<file path="config.mk">
export PLATFORM = ihp-sg13g2
export DESIGN_NAME = hvtx_pattern
export DESIGN_NICKNAME = d
export VERILOG_FILES = /design/src/rtl/hvtx_pattern.sv
export SDC_FILE = /design/constraint.sdc
export NUM_CORES = 1
export LEC_CHECK = 0
export ABC_CLOCK_PERIOD_IN_PS = 2500
export BUFFER_PORTS_ARGS = -buffer_cell sg13g2_buf_2
export CAP_MARGIN = 20
export CORE_MARGIN = 20
export CORE_UTILIZATION = 40
export CTS_CLUSTER_DIAMETER = 150
export CTS_CLUSTER_SIZE = 6
export DETAILED_ROUTE_END_ITERATION = 7
export PLACE_DENSITY = 0.64
export SYNTH_ARGS = -nofsm -noshare
export SYNTH_HDL_FRONTEND = slang
export SYNTH_SLANG_ARGS = --single-unit
</file>
<file path="constraint.sdc">
create_clock -name i_clk -period 2.5 [get_ports i_clk]
set_input_delay 0 -clock i_clk [delete_from_list [all_inputs] [get_ports i_clk]]
set_output_delay 0 -clock i_clk [all_outputs]
set_load 0.005 [all_outputs]
</file>
<file path="src/rtl/hvtx_pattern.sv">
// hvtx_pattern: test-pattern generator with bouncing box, registered RGB out
module hvtx_pattern #(
  parameter int WIDTH = 11,
  parameter int ACTIVE_WIDTH = 1280,
  parameter int ACTIVE_HEIGHT = 720,
  parameter int BOX_SIZE = 16,
  parameter int STEP = 4,
  parameter int FRAME_DIV = 1,
  parameter int CHECK_LOG2 = 5,
  parameter logic [23:0] BOX_COLOR = 24'hff00a8,
  parameter logic [23:0] BG_COLOR = 24'h000000
) (
  input  logic             i_clk,
  input  logic             i_rst_n,
  input  logic [WIDTH-1:0] i_x,
  input  logic [WIDTH-1:0] i_y,
  input  logic [1:0]       i_mode,
  input  logic             i_freeze,
  output logic [23:0]      o_video,
  output logic             o_tick
);
  localparam int DW = FRAME_DIV > 1 ? $clog2(FRAME_DIV) : 1;
  localparam int BAR_W = ACTIVE_WIDTH / 8;
  localparam logic [WIDTH:0] MAX_X = (WIDTH+1)'(ACTIVE_WIDTH - BOX_SIZE);
  localparam logic [WIDTH:0] MAX_Y = (WIDTH+1)'(ACTIVE_HEIGHT - BOX_SIZE);
  localparam logic [23:0] BARS [8] = '{24'hffffff, 24'hffff00, 24'h00ffff, 24'h00ff00,
                                       24'hff00ff, 24'hff0000, 24'h0000ff, 24'h000000};
  logic [1:0]       mode_q, mode_d;
  logic [DW-1:0]    div_q, div_d;
  logic [WIDTH-1:0] box_x_q, box_x_d, box_y_q, box_y_d;
  logic             dir_x_q, dir_x_d, dir_y_q, dir_y_d;
  logic [23:0]      video_d, bg;
  logic [WIDTH:0]   nx, ny;
  logic [2:0]       bar;
  logic             tick, upd, active, hit;
  // returns {new_dir, new_pos}; dir 1 means moving toward larger coordinates
  function automatic logic [WIDTH:0] nxt(input logic [WIDTH-1:0] p, input logic d,
                                         input logic [WIDTH:0] mx);
    logic [WIDTH:0] s;
    s = {1'b0, p} + (WIDTH+1)'(STEP);
    if (d) nxt = (s >= mx) ? {1'b0, mx[WIDTH-1:0]} : {1'b1, s[WIDTH-1:0]};
    else   nxt = ({1'b0, p} <= (WIDTH+1)'(STEP)) ? {1'b1, {WIDTH{1'b0}}}
                                                 : {1'b0, p - WIDTH'(STEP)};
  endfunction
  assign tick = (i_x == '0) && (i_y == WIDTH'(ACTIVE_HEIGHT));
  assign upd = tick && (div_q == DW'(FRAME_DIV - 1)) && !i_freeze;
  assign nx = nxt(box_x_q, dir_x_q, MAX_X);
  assign ny = nxt(box_y_q, dir_y_q, MAX_Y);
  assign active = (i_x < WIDTH'(ACTIVE_WIDTH)) && (i_y < WIDTH'(ACTIVE_HEIGHT));
  assign hit = ({1'b0, i_x} >= {1'b0, box_x_q}) && ({1'b0, i_x} < {1'b0, box_x_q} + (WIDTH+1)'(BOX_SIZE))
            && ({1'b0, i_y} >= {1'b0, box_y_q}) && ({1'b0, i_y} < {1'b0, box_y_q} + (WIDTH+1)'(BOX_SIZE));
  always_comb begin
    bar = '0;
    for (int k = 1; k < 8; k++) bar = bar + 3'({1'b0, i_x} >= (WIDTH+1)'(k * BAR_W));
  end
  always_comb begin
    mode_d = tick ? i_mode : mode_q;
    div_d = !tick ? div_q : (div_q == DW'(FRAME_DIV - 1)) ? '0 : div_q + 1'b1;
    box_x_d = upd ? nx[WIDTH-1:0] : box_x_q;
    dir_x_d = upd ? nx[WIDTH] : dir_x_q;
    box_y_d = upd ? ny[WIDTH-1:0] : box_y_q;
    dir_y_d = upd ? ny[WIDTH] : dir_y_q;
    bg = mode_q == 2'd0 ? BG_COLOR
       : mode_q == 2'd2 ? ((i_x[CHECK_LOG2] ^ i_y[CHECK_LOG2]) ? 24'hffffff : BG_COLOR)
       : BARS[bar];
    video_d = !active ? 24'h000000 : (mode_q != 2'd1 && hit) ? BOX_COLOR : bg;
  end
  always_ff @(posedge i_clk or negedge i_rst_n) begin
    if (!i_rst_n) begin
      mode_q  <= '0;
      div_q   <= '0;
      box_x_q <= '0;
      box_y_q <= '0;
      dir_x_q <= 1'b1;
      dir_y_q <= 1'b1;
      o_video <= '0;
      o_tick  <= 1'b0;
    end else begin
      mode_q  <= mode_d;
      div_q   <= div_d;
      box_x_q <= box_x_d;
      box_y_q <= box_y_d;
      dir_x_q <= dir_x_d;
      dir_y_q <= dir_y_d;
      o_video <= video_d;
      o_tick  <= tick;
    end
  end
endmodule

</file>
* Yosys cells after proc, flatten, opt, wreduce, memory -nomap -nowiden
Memories as Yosys holds them, arrays and structs flattened.
Cells that the tools add are included.
** Word-level totals
- Output and inout bits :: 25
- Memories kept :: 1
- Word-level logic and storage cells :: 71
- Input bits :: 27
- Memory bits (read-only) :: 192
- Bits in registers :: 52
** Memory list
- (no name shown) :: depth 8, width 24, read ports 1, clocked after Yosys merged registers in 0, write ports 0, line 65 : : BARS[bar];
** Cells by class
- Order comparisons :: 18
- Eq/ne operators :: 3
- Bitwise gates (word level) :: 3
- Add/subtract/negate cells :: 13
- Reductions and logical operators :: 11
- Multiplexer cells :: 14
** Operators by type and width (count)
- two-way mux 24 bit :: 7
- two-way mux 12 bit :: 6
- >= comparator 11 x 10 -> 1 bit, second input constant :: 3
- adder 11 x 3 -> 12 bit, second input constant :: 2
- adder 11 x 5 -> 12 bit, second input constant :: 2
- < comparator 11 x 12 -> 1 bit :: 2
- >= comparator 11 bit :: 2
- >= comparator 11 x 9 -> 1 bit, second input constant :: 2
- less-or-equal comparator 11 x 3 -> 1 bit, second input constant :: 2
- subtractor 11 x 3 -> 11 bit, second input constant :: 2
- adder 3 x 1 -> 3 bit :: 4
- >= comparator 12 x 10 -> 1 bit, second input constant :: 1
- >= comparator 12 x 11 -> 1 bit, second input constant :: 1
- equality test 11 x 10 -> 1 bit, second input constant :: 1
- >= comparator 11 bit, second input constant :: 1
- >= comparator 11 x 8 -> 1 bit, second input constant :: 1
- logical NOT 11 bit :: 1
- < comparator 11 x 10 -> 1 bit, second input constant :: 1
- < comparator 11 bit, second input constant :: 1
- logical AND 1 bit :: 8
- >= comparator 4 bit, second input constant :: 1
- inverter 3 -> 4 bit :: 1
- adder 2 x 1 -> 3 bit :: 1
- adder 1 x 1 -> 2 bit :: 1
- other kinds (8) :: 8

* Logic depth before layout (Yosys ltp)
Gate-level depths: netlist of the first run.
- Word-level depth :: 15
- Gate-level depth with buffers :: 9
- Depth with buffers taken out :: 7

* Least setup slack after synthesis of the first run
No wires, ideal clock.
- Path type :: reg2reg
- Start point :: reg box_x_q[5]
- End point :: reg o_video[15]
- Clock period less this slack :: 1.183 ns
- Path slack :: 1.317 ns
- Arrival time :: 1.056 ns
- Setup time :: 0.127 ns
- Buffers on the path :: 1
- Required time :: 2.373 ns
- Stages on the path, launching flop included :: 8
- Cell sequence :: dfrbpq_1 > buf_8 > nand4_1 > a21o_1 > a221oi_1 > o21ai_1 > a221oi_1 > a21oi_1
** On the way
- Cells in the longest elaborated chain, start to end :: 8
- Elaborated cells on any way between the ends :: 9
- Classes of those cells :: 1 x add/sub; 2 x order compare; 2 x mux; 4 x reduce/logical
** Ends and longest elaborated chain
- start, declared :: line 30 : logic [WIDTH-1:0] box_x_q, box_x_d, box_y_q, box_y_d;
- start signal, assigned :: line 81 : box_x_q <= box_x_d;
- adder 11 x 5 -> 12 bit :: line 50 : assign hit = ({1'b0, i_x} >= {1'b0, box_x_q}) && ({1'b0, i_x} < {1'b0, box_x_q} + (WIDTH+1)'(BOX_SIZE))
- < comparator 11 x 12 -> 1 bit :: line 50
- logical AND 1 bit * :: line 50
- logical AND 1 bit * (2 in series) :: line 51 : && ({1'b0, i_y} >= {1'b0, box_y_q}) && ({1'b0, i_y} < {1'b0, box_y_q} + (WIDTH+1)'(BOX_SIZE));
- logical AND 1 bit * :: line 66 : video_d = !active ? 24'h000000 : (mode_q != 2'd1 && hit) ? BOX_COLOR : bg;
- two-way mux 24 bit * (2 in series) :: line 66
- end signal, assigned :: line 85 : o_video <= video_d;
- end, declared :: line 19 : output logic [23:0] o_video,
Every way passes the cells marked *; elsewhere a longest branch is shown, timed or not.
A chain may end at the register's enable or synchronous reset.

* Worst setup path after layout of the first run
Same ends and word-level chain as after synthesis.

==> flow_summary.toml, run 1 <==
[cts]
clk_transition_reported_paths_ps = 50
h_tree_depth_reported_by_cts = 2
cts.root.buffer_cell = "sg13g2_buf_4"
insertion_delay_ps = 200
clock_sink_count = 27
cts_tree = "done"
cts_made_buffers = 5
post-cts-setup-buffer-count = 0
cts-root-to-sink-buffers = 2

[place]
post-dp-hpwl_um = 10200
buffer_ports.inserted = 51
place_inst = 479
place_ws_ps = 939
gp_congestion = 0.574

[sta]
grt_setup_unrepaired = "false"
report.final.hold_viol_count = 0
final.setup.tns_ps = 0
slew_headroom_pct = 86.4
clock.fmax_ghz = 0.633
finalMaxSlewViolations = 0
finalSetupViolCount = 0
fanout_violations = 0
holdWs_ps = 49.3
final_cycle_utilization_of_the_critical_path_pct = 63.2
timing.final.crit_period_ps = 1580
tightestPinTransition_ps = 340
worst_slack_ps = 920
timing.clock.skew_ps = 13.8

[synth]
yosys.cell_types.count = 39
post_synth.cell_area_avg_um2 = 12.4
ys_ff_latch = 27
yosysSeqAreaShare_pct = 23.5
synth_cells = 452
yosys_warnings = 1
netlist_area_mm2 = 0.00562
synth_fp_nets = 479

[outcome]
status = "finished clean"

[layout]
layout_commonest_cell = "sg13g2_o21ai_1"
most-common-layout-cells = "65 x sg13g2_o21ai_1, 52 x sg13g2_buf_2, 37 x sg13g2_a21oi_1"
nFillCells = 891
post_layout_nonfiller_instances = 487
multi_input_comb_area_mm2 = 0.00337
area_growth_syn_to_layout_pct = 0.484
area.sequential_mm2 = 0.00132
drive_gt1_share_pct = 16.0
layout.nets = 515
antennaDiodeCount = 0

[routing]
post_drt_wl_per_cell_um = 25.7
routed_wirelength_um = 12500
ant_nets = 0
drc = 0
detailedRoute.firstIterationViolations = 203
top_layer_used = "Metal5"
wl_metal2_um = 6260
drt-vias-per-instance = 6.69
num_vias = 3260
metal3WireLength_um = 5620
number_of_detailed_routing_iterations_run_before_antenna_repair = 4
metal4RoutedLength_um = 610

[global_routing]
grt.total_usage_pct = 6.49
global_route_wire_length_before_repair_um = 19500
first_global_vias = 3122
global_route.overflow_total = 0
grt_start_max_net_pins = 9
grt_antenna_before_repair = 0

[die]
core_area_mm2 = 0.0134
num_io_pins = 52
start_util_pct = 42.0
dieArea_mm2 = 0.0251
tap-cell-count = 0
num_rows = 30
die_h_um = 159
die_width_um = 159

[critical_path]
crit_arrival_ps = 1650
worstSetupPathType = "reg -> reg"
worstPathBufferInverterCount = 1
start_kind = "flop"
crit_path_top_delay_cell = "sg13g2_dfrbpq_1"
timing.critical_path.required_ps = 2570
worstSetupEndpointType = "flop"
slowest_stage_delay_on_critical_path_ps = 250
r2r_setup_slack_ps = 920
worst-path-max-fanout = 8
timing.critical_path.max_delay_family = "compound AO/OA/AOI/OAI gates"
critical-path-top-cell-by-count = "sg13g2_nand3_1"
cell_chain_of_the_critical_path = "buf_1, nand3_1, nand3_1, nand3_1, a221oi_1, o21ai_1, a221oi_1, a21oi_1"

[pwr]
vdd_ir_drop_max_mv = 6.72
static-leakage-power_nw = 498
pwr_density_cell_mw_per_mm2 = 150

[min_path]
timing.hold.worst.class = "in -> async"

[job]
timing.max_cap.violations = 0
-- state kept, by name, summed over array words and instances (netlist names) --
signal and count:
box_x_q 9, box_y_q 9, dir_x_q 1, dir_y_q 1
mode_q 2, o_tick 1, o_video 4
-- metal layers --
layer | global-route usage, % | vias to the layer above
Metal1 | - | 1648
Metal2 | 16.2 | 1505
Metal3 | 10.4 | 103
Metal4 | 0 | 4
Metal5 | 0 | -
-- power by group --
part | switching (W) | internal, W
combinational | 0.0000586 | 0.0000457
clock | 0.0000957 | 0.0000754
sequential | 0.00000288 | 0.000569
total | 0.000157 | 0.000690
-- cell type report --
| type | count | share of cell area (%) |
|---|---|---|
| Clock buffer | 5 | 1.28 |
| Clock inverter | 1 | 0.0964 |
| Timing Repair Buffer | 85 | 12.9 |
| Multi-Input combinational cell | 342 | 59.7 |
| Inverter | 27 | 2.63 |
| Sequential cell | 27 | 23.4 |
-- logic make-up (layout without fill, tap and decap cells) --
group,Yosys count,count (layout),synth area share [%]
DFF,27,27,23.5
muxes,3,3,1.00
buffers and inverters,83,118,16.5
xor gates and xnor gates,9,9,2.32
AOI/OAI and AO/OA,143,143,26.2
and+or+nand+nor,187,187,30.4
-- what timing repair did --
action / CTS / global route
setup endpoints to repair: 0 / 0
hold endpoints to repair: 2 / 0
resized for setup: 0 / 0
hold buffers: 2 / 0
-- final timing paths --
| path | from | end | cells past startpoint |
|---|---|---|---|
| worst max-delay path | box_x_q[5] | o_video[15] | 8 |
| worst min-delay path | i_rst_n | box_x_q[7] | 1 |
| worst max register to register | box_x_q[5] | o_video[15] | 8 |
| worst min register to register | box_x_q[9] | box_x_q[9] | 1 |
| max in group asynchronous | i_rst_n | o_video[15] | 4 |
| min in group i_clk | i_y[1] | o_tick | 4 |
-- stage by stage --
step / util, % / instance area [um^2] / total power, W
final: 42.2 / 5650 / 0.000848
after global routing: 42.2 / 5650 / 0.000876
after CTS: 42.2 / 5650 / 0.000851
after detailed placement: 41.4 / 5540 / 0.000682
after global placement: 41.4 / 5540 / 0.000681
after floorplan: - / 5620 / 0.000645
-- cell usage after synthesis --
master           instances  area (um^2)
sg13g2_nand2b_1         23          209
sg13g2_and2_1            8         72.6
sg13g2_nor2_2            4         43.5
sg13g2_nor4_1            2         21.8
sg13g2_nand2_1          36          261
sg13g2_buf_8            13          307
sg13g2_a221oi_1         19          276
sg13g2_nand2_2           4         43.5
sg13g2_xnor2_1           9          131
sg13g2_or4_1             2         29.0
sg13g2_and3_1            2         25.4
sg13g2_inv_1            26          142
sg13g2_buf_1            26          189
sg13g2_nand2b_2          2         29.0
sg13g2_a22oi_1           8         86.8
sg13g2_or2_1             7         63.5
sg13g2_dfrbpq_1         27         1320
sg13g2_nor3_1           11         99.8
sg13g2_a21o_1           11          140
sg13g2_nand4_1          13          142
sg13g2_a21oi_2           2         29.0
sg13g2_mux2_1            2         36.3
sg13g2_a21o_2            1         14.5
sg13g2_nor2_1           32          232
sg13g2_o21ai_1          65          590
sg13g2_or3_1             2         25.4
sg13g2_buf_16            3          136
sg13g2_mux2_2            1         20.0
sg13g2_nor4_2            1         21.8
sg13g2_nand3_1          17          154
sg13g2_and4_1            2         29.0
sg13g2_nand3b_1          2         25.4
sg13g2_nor2b_2           2         25.4
sg13g2_nor3_2            3         49.0
sg13g2_a21oi_1          37          336
sg13g2_inv_2             1         7.26
sg13g2_buf_4             4         58.1
sg13g2_nor2b_1          12          109
sg13g2_buf_2            10         90.7
-- worst register-to-register path, stage delays in order (launching register included) --
cell and delay [ps]:
sg13g2_dfrbpq_1 250, sg13g2_buf_1 180, sg13g2_nand3_1 210, sg13g2_nand3_1 90, sg13g2_nand3_1 120, sg13g2_a221oi_1 180, sg13g2_o21ai_1 140, sg13g2_a221oi_1 200
sg13g2_a21oi_1 100
Note: power is estimated with default switching activity, not from simulation.
==> run 2, diff against run 1 <==
Settings changed: ABC_CLOCK_PERIOD_IN_PS 2500 to 1500.
Clock period 2.5 ns to 1.5 ns, I/O delays scaled along.
==> run 2 against run 1 <==
Final cell count is 2.1% higher. Core utilization is 0.65 points higher. Total power is 69% higher. Clock power is 75% higher. Register-to-register slack worse by 800 ps. Worst setup slack worse by 800 ps. Critical path type unchanged. Highest routed layer is now Metal4.
==> flow_summary.toml, run 2 (synthesis results as in run 1) <==
[place]
place_inst = 489
buffer_ports.inserted = 51
placement.cell_area_mm2 = 0.00561
place_ws_ps = 146
gp_congestion = 0.571
post-dp-hpwl_um = 10400

[sta]
slew_headroom_pct = 89.4
worst_slack_ps = 125
grt_setup_unrepaired = "false"
tightestPinTransition_ps = 266
report.final.hold_viol_count = 0
timing.final.crit_period_ps = 1380
timing.clock.skew_ps = 5.64
clock.fmax_ghz = 0.727
finalMaxSlewViolations = 0
finalSetupViolCount = 0
final.setup.tns_ps = 0
fanout_violations = 0
final_cycle_utilization_of_the_critical_path_pct = 91.7

[cts]
cts_tree = "done"
cts-root-to-sink-buffers = 2
cts.root.buffer_cell = "sg13g2_buf_4"
clock_sink_count = 27
post-cts-setup-buffer-count = 0
clk_transition_reported_paths_ps = 50
h_tree_depth_reported_by_cts = 2
insertion_delay_ps = 200
cts_made_buffers = 5

[min_path]
timing.hold.worst.class = "in -> async"

[die]
start_util_pct = 42.0
die_h_um = 159
core_area_mm2 = 0.0134
die_width_um = 159
tap-cell-count = 0
num_io_pins = 52
num_rows = 30
dieArea_mm2 = 0.0251

[critical_path]
worst-path-max-fanout = 7
worstSetupPathType = "reg -> reg"
regToRegEndpoint = "o_video[6]"
r2r_setup_slack_ps = 120
start_kind = "flop"
worstSetupEndpointType = "flop"
crit_arrival_ps = 1460
timing.rr.start = "box_x_q[7]"
ff2ff_path_depth = 8
crit_start = "box_x_q[7]"
timing.critical_path.required_ps = 1580
timing.critical_path.to = "o_video[6]"

[routing]
detailedRoute.firstIterationViolations = 190
routed_wirelength_um = 12800
num_vias = 3322
drt-vias-per-instance = 6.68
ant_nets = 0
drc = 0
post_drt_wl_per_cell_um = 25.8
number_of_detailed_routing_iterations_run_before_antenna_repair = 4

[layout]
area_growth_syn_to_layout_pct = 2.03
antennaDiodeCount = 0
design_area_mm2 = 0.00574
most-common-layout-cells = "65 x sg13g2_o21ai_1, 53 x sg13g2_buf_2, 40 x sg13g2_buf_1"
drive_gt1_share_pct = 16.5
largest_registers = "box_x_q (9), box_y_q (9), o_video (4)"
post_layout_nonfiller_instances = 497
layout_commonest_cell = "sg13g2_o21ai_1"
layout.nets = 525

[global_routing]
global_route.overflow_total = 0
grt.total_usage_pct = 6.73
grt_start_max_net_pins = 9
first_global_vias = 3255
global_route_wire_length_before_repair_um = 20300
grt_antenna_before_repair = 0

[outcome]
status = "finished clean"

[pwr]
static-leakage-power_nw = 498
pwr_density_cell_mw_per_mm2 = 249
vdd_ir_drop_max_mv = 2.86

[job]
timing.max_cap.violations = 0
-- run 2: report_power, final --
group          switching (W)  internal [W]  total [W]
Sequential        0.00000409      0.000948   0.000952
Clock               0.000174      0.000126   0.000301
Combinational       0.000101     0.0000768   0.000178
-- run 2: cell type report --
| cell class | instances | area [um^2] |
|---|---|---|
| Clock buffer | 5 | 72.6 |
| Fill cell | 870 | 7650 |
| Inverter | 27 | 149 |
| Sequential cell | 27 | 1320 |
| Timing Repair Buffer | 95 | 804 |
| Clock inverter | 1 | 5.44 |
| Multi-Input combinational cell | 342 | 3380 |
-- run 2: worst min-delay path by stage --
stage	slack, ps	start	depth (start not counted)	end
2_1_floorplan	100	i_rst_n	0	box_x_q[10]
3_3_place_gp	170	i_mode[1]	3	mode_q[1]
3_5_place_dp	170	i_mode[1]	3	mode_q[1]
4_1_cts	20	i_rst_n	1	box_x_q[8]
5_1_grt	20	i_rst_n	1	box_x_q[8]
6_report	20	i_rst_n	1	box_x_q[8]
-- run 2: layer usage --
metal / vias to the layer above / GRT usage, % / wire, um
Metal1: 1670 / - / -
Metal2: 1541 / 16.6 / 6390
Metal3: 111 / 10.8 / 5930
Metal4: 0 / 0.0893 / 527
Metal5: - / 0 / 0
-- run 2: repair_timing --
action | in CTS | in global routing
hold buffers | 2 | 0
hold endpoints to repair | 2 | 0
gates resized for setup | 0 | 3
setup endpoints to repair | 0 | 3
-- run 2: per-stage QoR --
stage | total power (W) | hold slack (ps) | util, %
2_1_floorplan | 0.00107 | 95.6 | -
3_3_place_gp | 0.00114 | 165 | 41.9
3_5_place_dp | 0.00114 | 171 | 41.9
4_1_cts | 0.00144 | 18.5 | 42.7
5_1_grt | 0.00147 | 17.5 | 42.8
6_report | 0.00143 | 19.8 | 42.8
-- run 2: critical path, stage by stage, from the launching register on --
cell             delay, ps
sg13g2_dfrbpq_1        260
sg13g2_buf_1           150
sg13g2_nor2_1          100
sg13g2_nand2_1          60
sg13g2_nand3_1         100
sg13g2_a221oi_1        170
sg13g2_o21ai_1         130
sg13g2_a221oi_1        190
sg13g2_a21oi_1         100
==> run 3, diff against run 2 <==
Settings changed: ABC_AREA set to 1, PLACE_DENSITY 0.64 to 0.65.
==> run 3 against run 2 <==
Sequential power is 4.9% lower. Global-route usage is 0.055 points lower. First-iteration DRC count is 11% lower. Clock-buffer cell count stayed put. Area after synthesis is 17% lower. Critical path depth is 6 higher. Synthesized cell count is 5.1% lower. Worst setup slack worse by 10 ps. Non-clock buffer count is 17 lower. Worst hold slack better by 35 ps.
==> flow_summary.toml, run 3 <==
[layout]
area_growth_syn_to_layout_pct = 13.4
antennaDiodeCount = 0
layout_commonest_cell = "sg13g2_nand2_1"
post_layout_nonfiller_instances = 489
largest_registers = "box_x_q (9), box_y_q (9), o_video (4)"
drive_gt1_share_pct = 17.8
most-common-layout-cells = "90 x sg13g2_nand2_1, 58 x sg13g2_inv_1, 54 x sg13g2_buf_2"
design_area_mm2 = 0.00531
layout.nets = 517

[cts]
insertion_delay_ps = 190
h_tree_depth_reported_by_cts = 2
cts_made_buffers = 5
clock_sink_count = 27
cts-root-to-sink-buffers = 2
cts_tree = "done"
cts.root.buffer_cell = "sg13g2_buf_4"
clk_transition_reported_paths_ps = 50

[die]
start_util_pct = 42.5
die_width_um = 148
core_area_mm2 = 0.0110
dieArea_mm2 = 0.0220
num_io_pins = 52
die_h_um = 148
tap-cell-count = 0
num_rows = 27

[pwr]
p_sw_share_pct = 17.9
switching_power_w = 0.000237
p_total_w = 0.00133
vdd_ir_drop_max_mv = 3.73
static-leakage-power_nw = 370
power.sequential.fraction_pct = 68.2
power_frac_clock_pct = 20.9
comb_power_share_pct = 10.9
cellInternalPower_w = 0.00109
pwr_density_cell_mw_per_mm2 = 250

[routing]
routed_wirelength_um = 10700
num_vias = 2836
number_of_detailed_routing_iterations_run_before_antenna_repair = 4
ant_nets = 0
drc = 0
post_drt_wl_per_cell_um = 21.9
drt-vias-per-instance = 5.80
detailedRoute.firstIterationViolations = 169

[global_routing]
globalRoutemetal3Util_pct = 10.8
grt_start_max_net_pins = 9
global_route_wire_length_before_repair_um = 17100
grt-busiest-layer = "Metal2"
first_global_vias = 2862
grt_use_metal2_pct = 16.5
grt.total_usage_pct = 6.67
globalRoutemetal4Util_pct = 0
grt_antenna_before_repair = 0
global_route.overflow_total = 0

[place]
gp_congestion = 0.504
buffer_ports.inserted = 51
place_ws_ps = 37.1
place_inst = 479
placement.cell_area_mm2 = 0.00513
post-dp-hpwl_um = 9000

[critical_path]
worst-path-max-fanout = 6
cell_chain_of_the_critical_path = "nand3_1, buf_2, buf_1, xnor2_1, nand2b_1, nand2_1, nand2_1, nand2_1, nand2_1, nand2_1, nand2_1, nand2_2, nand2_1, nor2b_1"
timing.critical_path.required_ps = 1570
slowest_stage_delay_on_critical_path_ps = 260
crit_path_top_delay_cell = "sg13g2_dfrbpq_1"
worstSetupPathType = "reg -> reg"
start_kind = "flop"
worstSetupEndpointType = "flop"
critical-path-top-cell-by-count = "sg13g2_nand2_1"
crit_arrival_ps = 1450

[sta]
worst_slack_ps = 115
final.setup.tns_ps = 0
tightestPinTransition_ps = 239
finalMaxSlewViolations = 0
finalSetupViolCount = 0
final_cycle_utilization_of_the_critical_path_pct = 92.4
slew_headroom_pct = 90.5
timing.final.crit_period_ps = 1390
clock.fmax_ghz = 0.722
timing.clock.skew_ps = 6.32
fanout_violations = 0
report.final.hold_viol_count = 0

[job]
timing.max_cap.violations = 0

[synth]
synth.top_cells.by_area = "sg13g2_dfrbpq_1 28%, sg13g2_nand2_1 15%, sg13g2_nor2_1 7.9%"
netlist_area_mm2 = 0.00468
post_synth.cell_area_avg_um2 = 10.9
synth_cells = 429
netlist_top_cells_count = "96 x sg13g2_nand2_1, 58 x sg13g2_inv_1, 51 x sg13g2_nor2_1"
yosys.cell_types.count = 28
synthDominantAreaCellType = "sg13g2_dfrbpq_1"
synth_fp_nets = 456
share_of_yosys_cell_area_claimed_by_the_top_area_cell_type_pct = 28.3
yosys_warnings = 1
ys.flop_type = "sg13g2_dfrbpq_1"
yosysSeqAreaShare_pct = 28.3
ys_ff_latch = 27
yosysMostFrequentCell = "sg13g2_nand2_1"

[min_path]
timing.hold.worst.class = "in -> async"

[outcome]
status = "finished clean"
-- run 3: cell types whose count changed after synthesis, sizes merged, moves of 15 or more --
| cell | previous run | this run |
|---|---|---|
| a21oi | 39 | 24 |
| a221oi | 19 | 3 |
| a22oi | 8 | 25 |
| buf | 56 | 24 |
| inv | 27 | 63 |
| nand2 | 40 | 101 |
| nand2b | 25 | 4 |
| nor2 | 36 | 53 |
| o21ai | 65 | 33 |
-- run 3: worst max-delay path, delay by kind of cell (launching register included) --
kind | cells | cell delay, ps
flops | 1 | 260
simple gates | 11 | 660
xor+xnor | 1 | 120
buf+inv | 2 | 210
-- run 3: timing repair --
item	in CTS	in global routing
hold buffers	2	0
endpoints found under the setup margin	0	21
resized for setup	0	15
hold endpoints to repair	2	0
setup buffers	0	2
-- run 3: layout make-up --
class / count / area [um^2]
fill: 726 / 5710
sequential: 27 / 1330
inverter: 63 / 357
timing repair buffer: 78 / 689
clock buffer: 5 / 72.6
multi-input combinational: 315 / 2860
clock inverter: 1 / 5.44
-- run 3: cells by family (layout without fill, tap and decap cells) --
family | count (synthesis) | after routing | share of synthesized area, %
AOI/OAI and AO/OA | 88 | 88 | 18.6
buffers and inverters | 87 | 147 | 11.6
and+or+nand+nor | 209 | 209 | 36.0
xor gates and xnor gates | 18 | 18 | 5.58
DFF | 27 | 27 | 28.3
-- run 3: path summary, 6_finish.rpt --
path,from,to,slack (ps),cells after the start
max,box_y_q[5],o_video[15],110,14
min in group i_clk,i_y[10],o_video[22],60,4
max reg2reg,box_y_q[5],o_video[15],110,14
min reg2reg,box_y_q[9],box_y_q[9],350,2
min,i_rst_n,box_y_q[5],50,1
max in group asynchronous,i_rst_n,box_x_q[6],1140,2
-- run 3: stage by stage --
| stage | hold WS (ps) | utilization [%] |
|---|---|---|
| 6_report | 54.5 | 48.2 |
| 5_1_grt | 67.2 | 48.2 |
| 4_1_cts | 56.5 | 47.6 |
| 3_5_place_dp | 181 | 46.6 |
| 3_3_place_gp | 171 | 46.6 |
| 2_1_floorplan | 97.0 | - |
-- run 3: power groups by stage --
stage	clock, W	sequential (W)	combinational, W
final	0.000278	0.000905	0.000145
after floorplan	0	0.000917	0.0000658
after global placement	0	0.000916	0.000140
after CTS	0.000286	0.000904	0.000145
after detailed placement	0	0.000916	0.000142
after global routing	0.000303	0.000905	0.000161
-- run 3: routing by layer --
metal,wire [um],part of all wire [%],vias to the layer above
Metal4,351,3.3,0
Metal1,-,-,1529
Metal3,4930,46,49
Metal2,5430,51,1258
Metal5,0,0,-
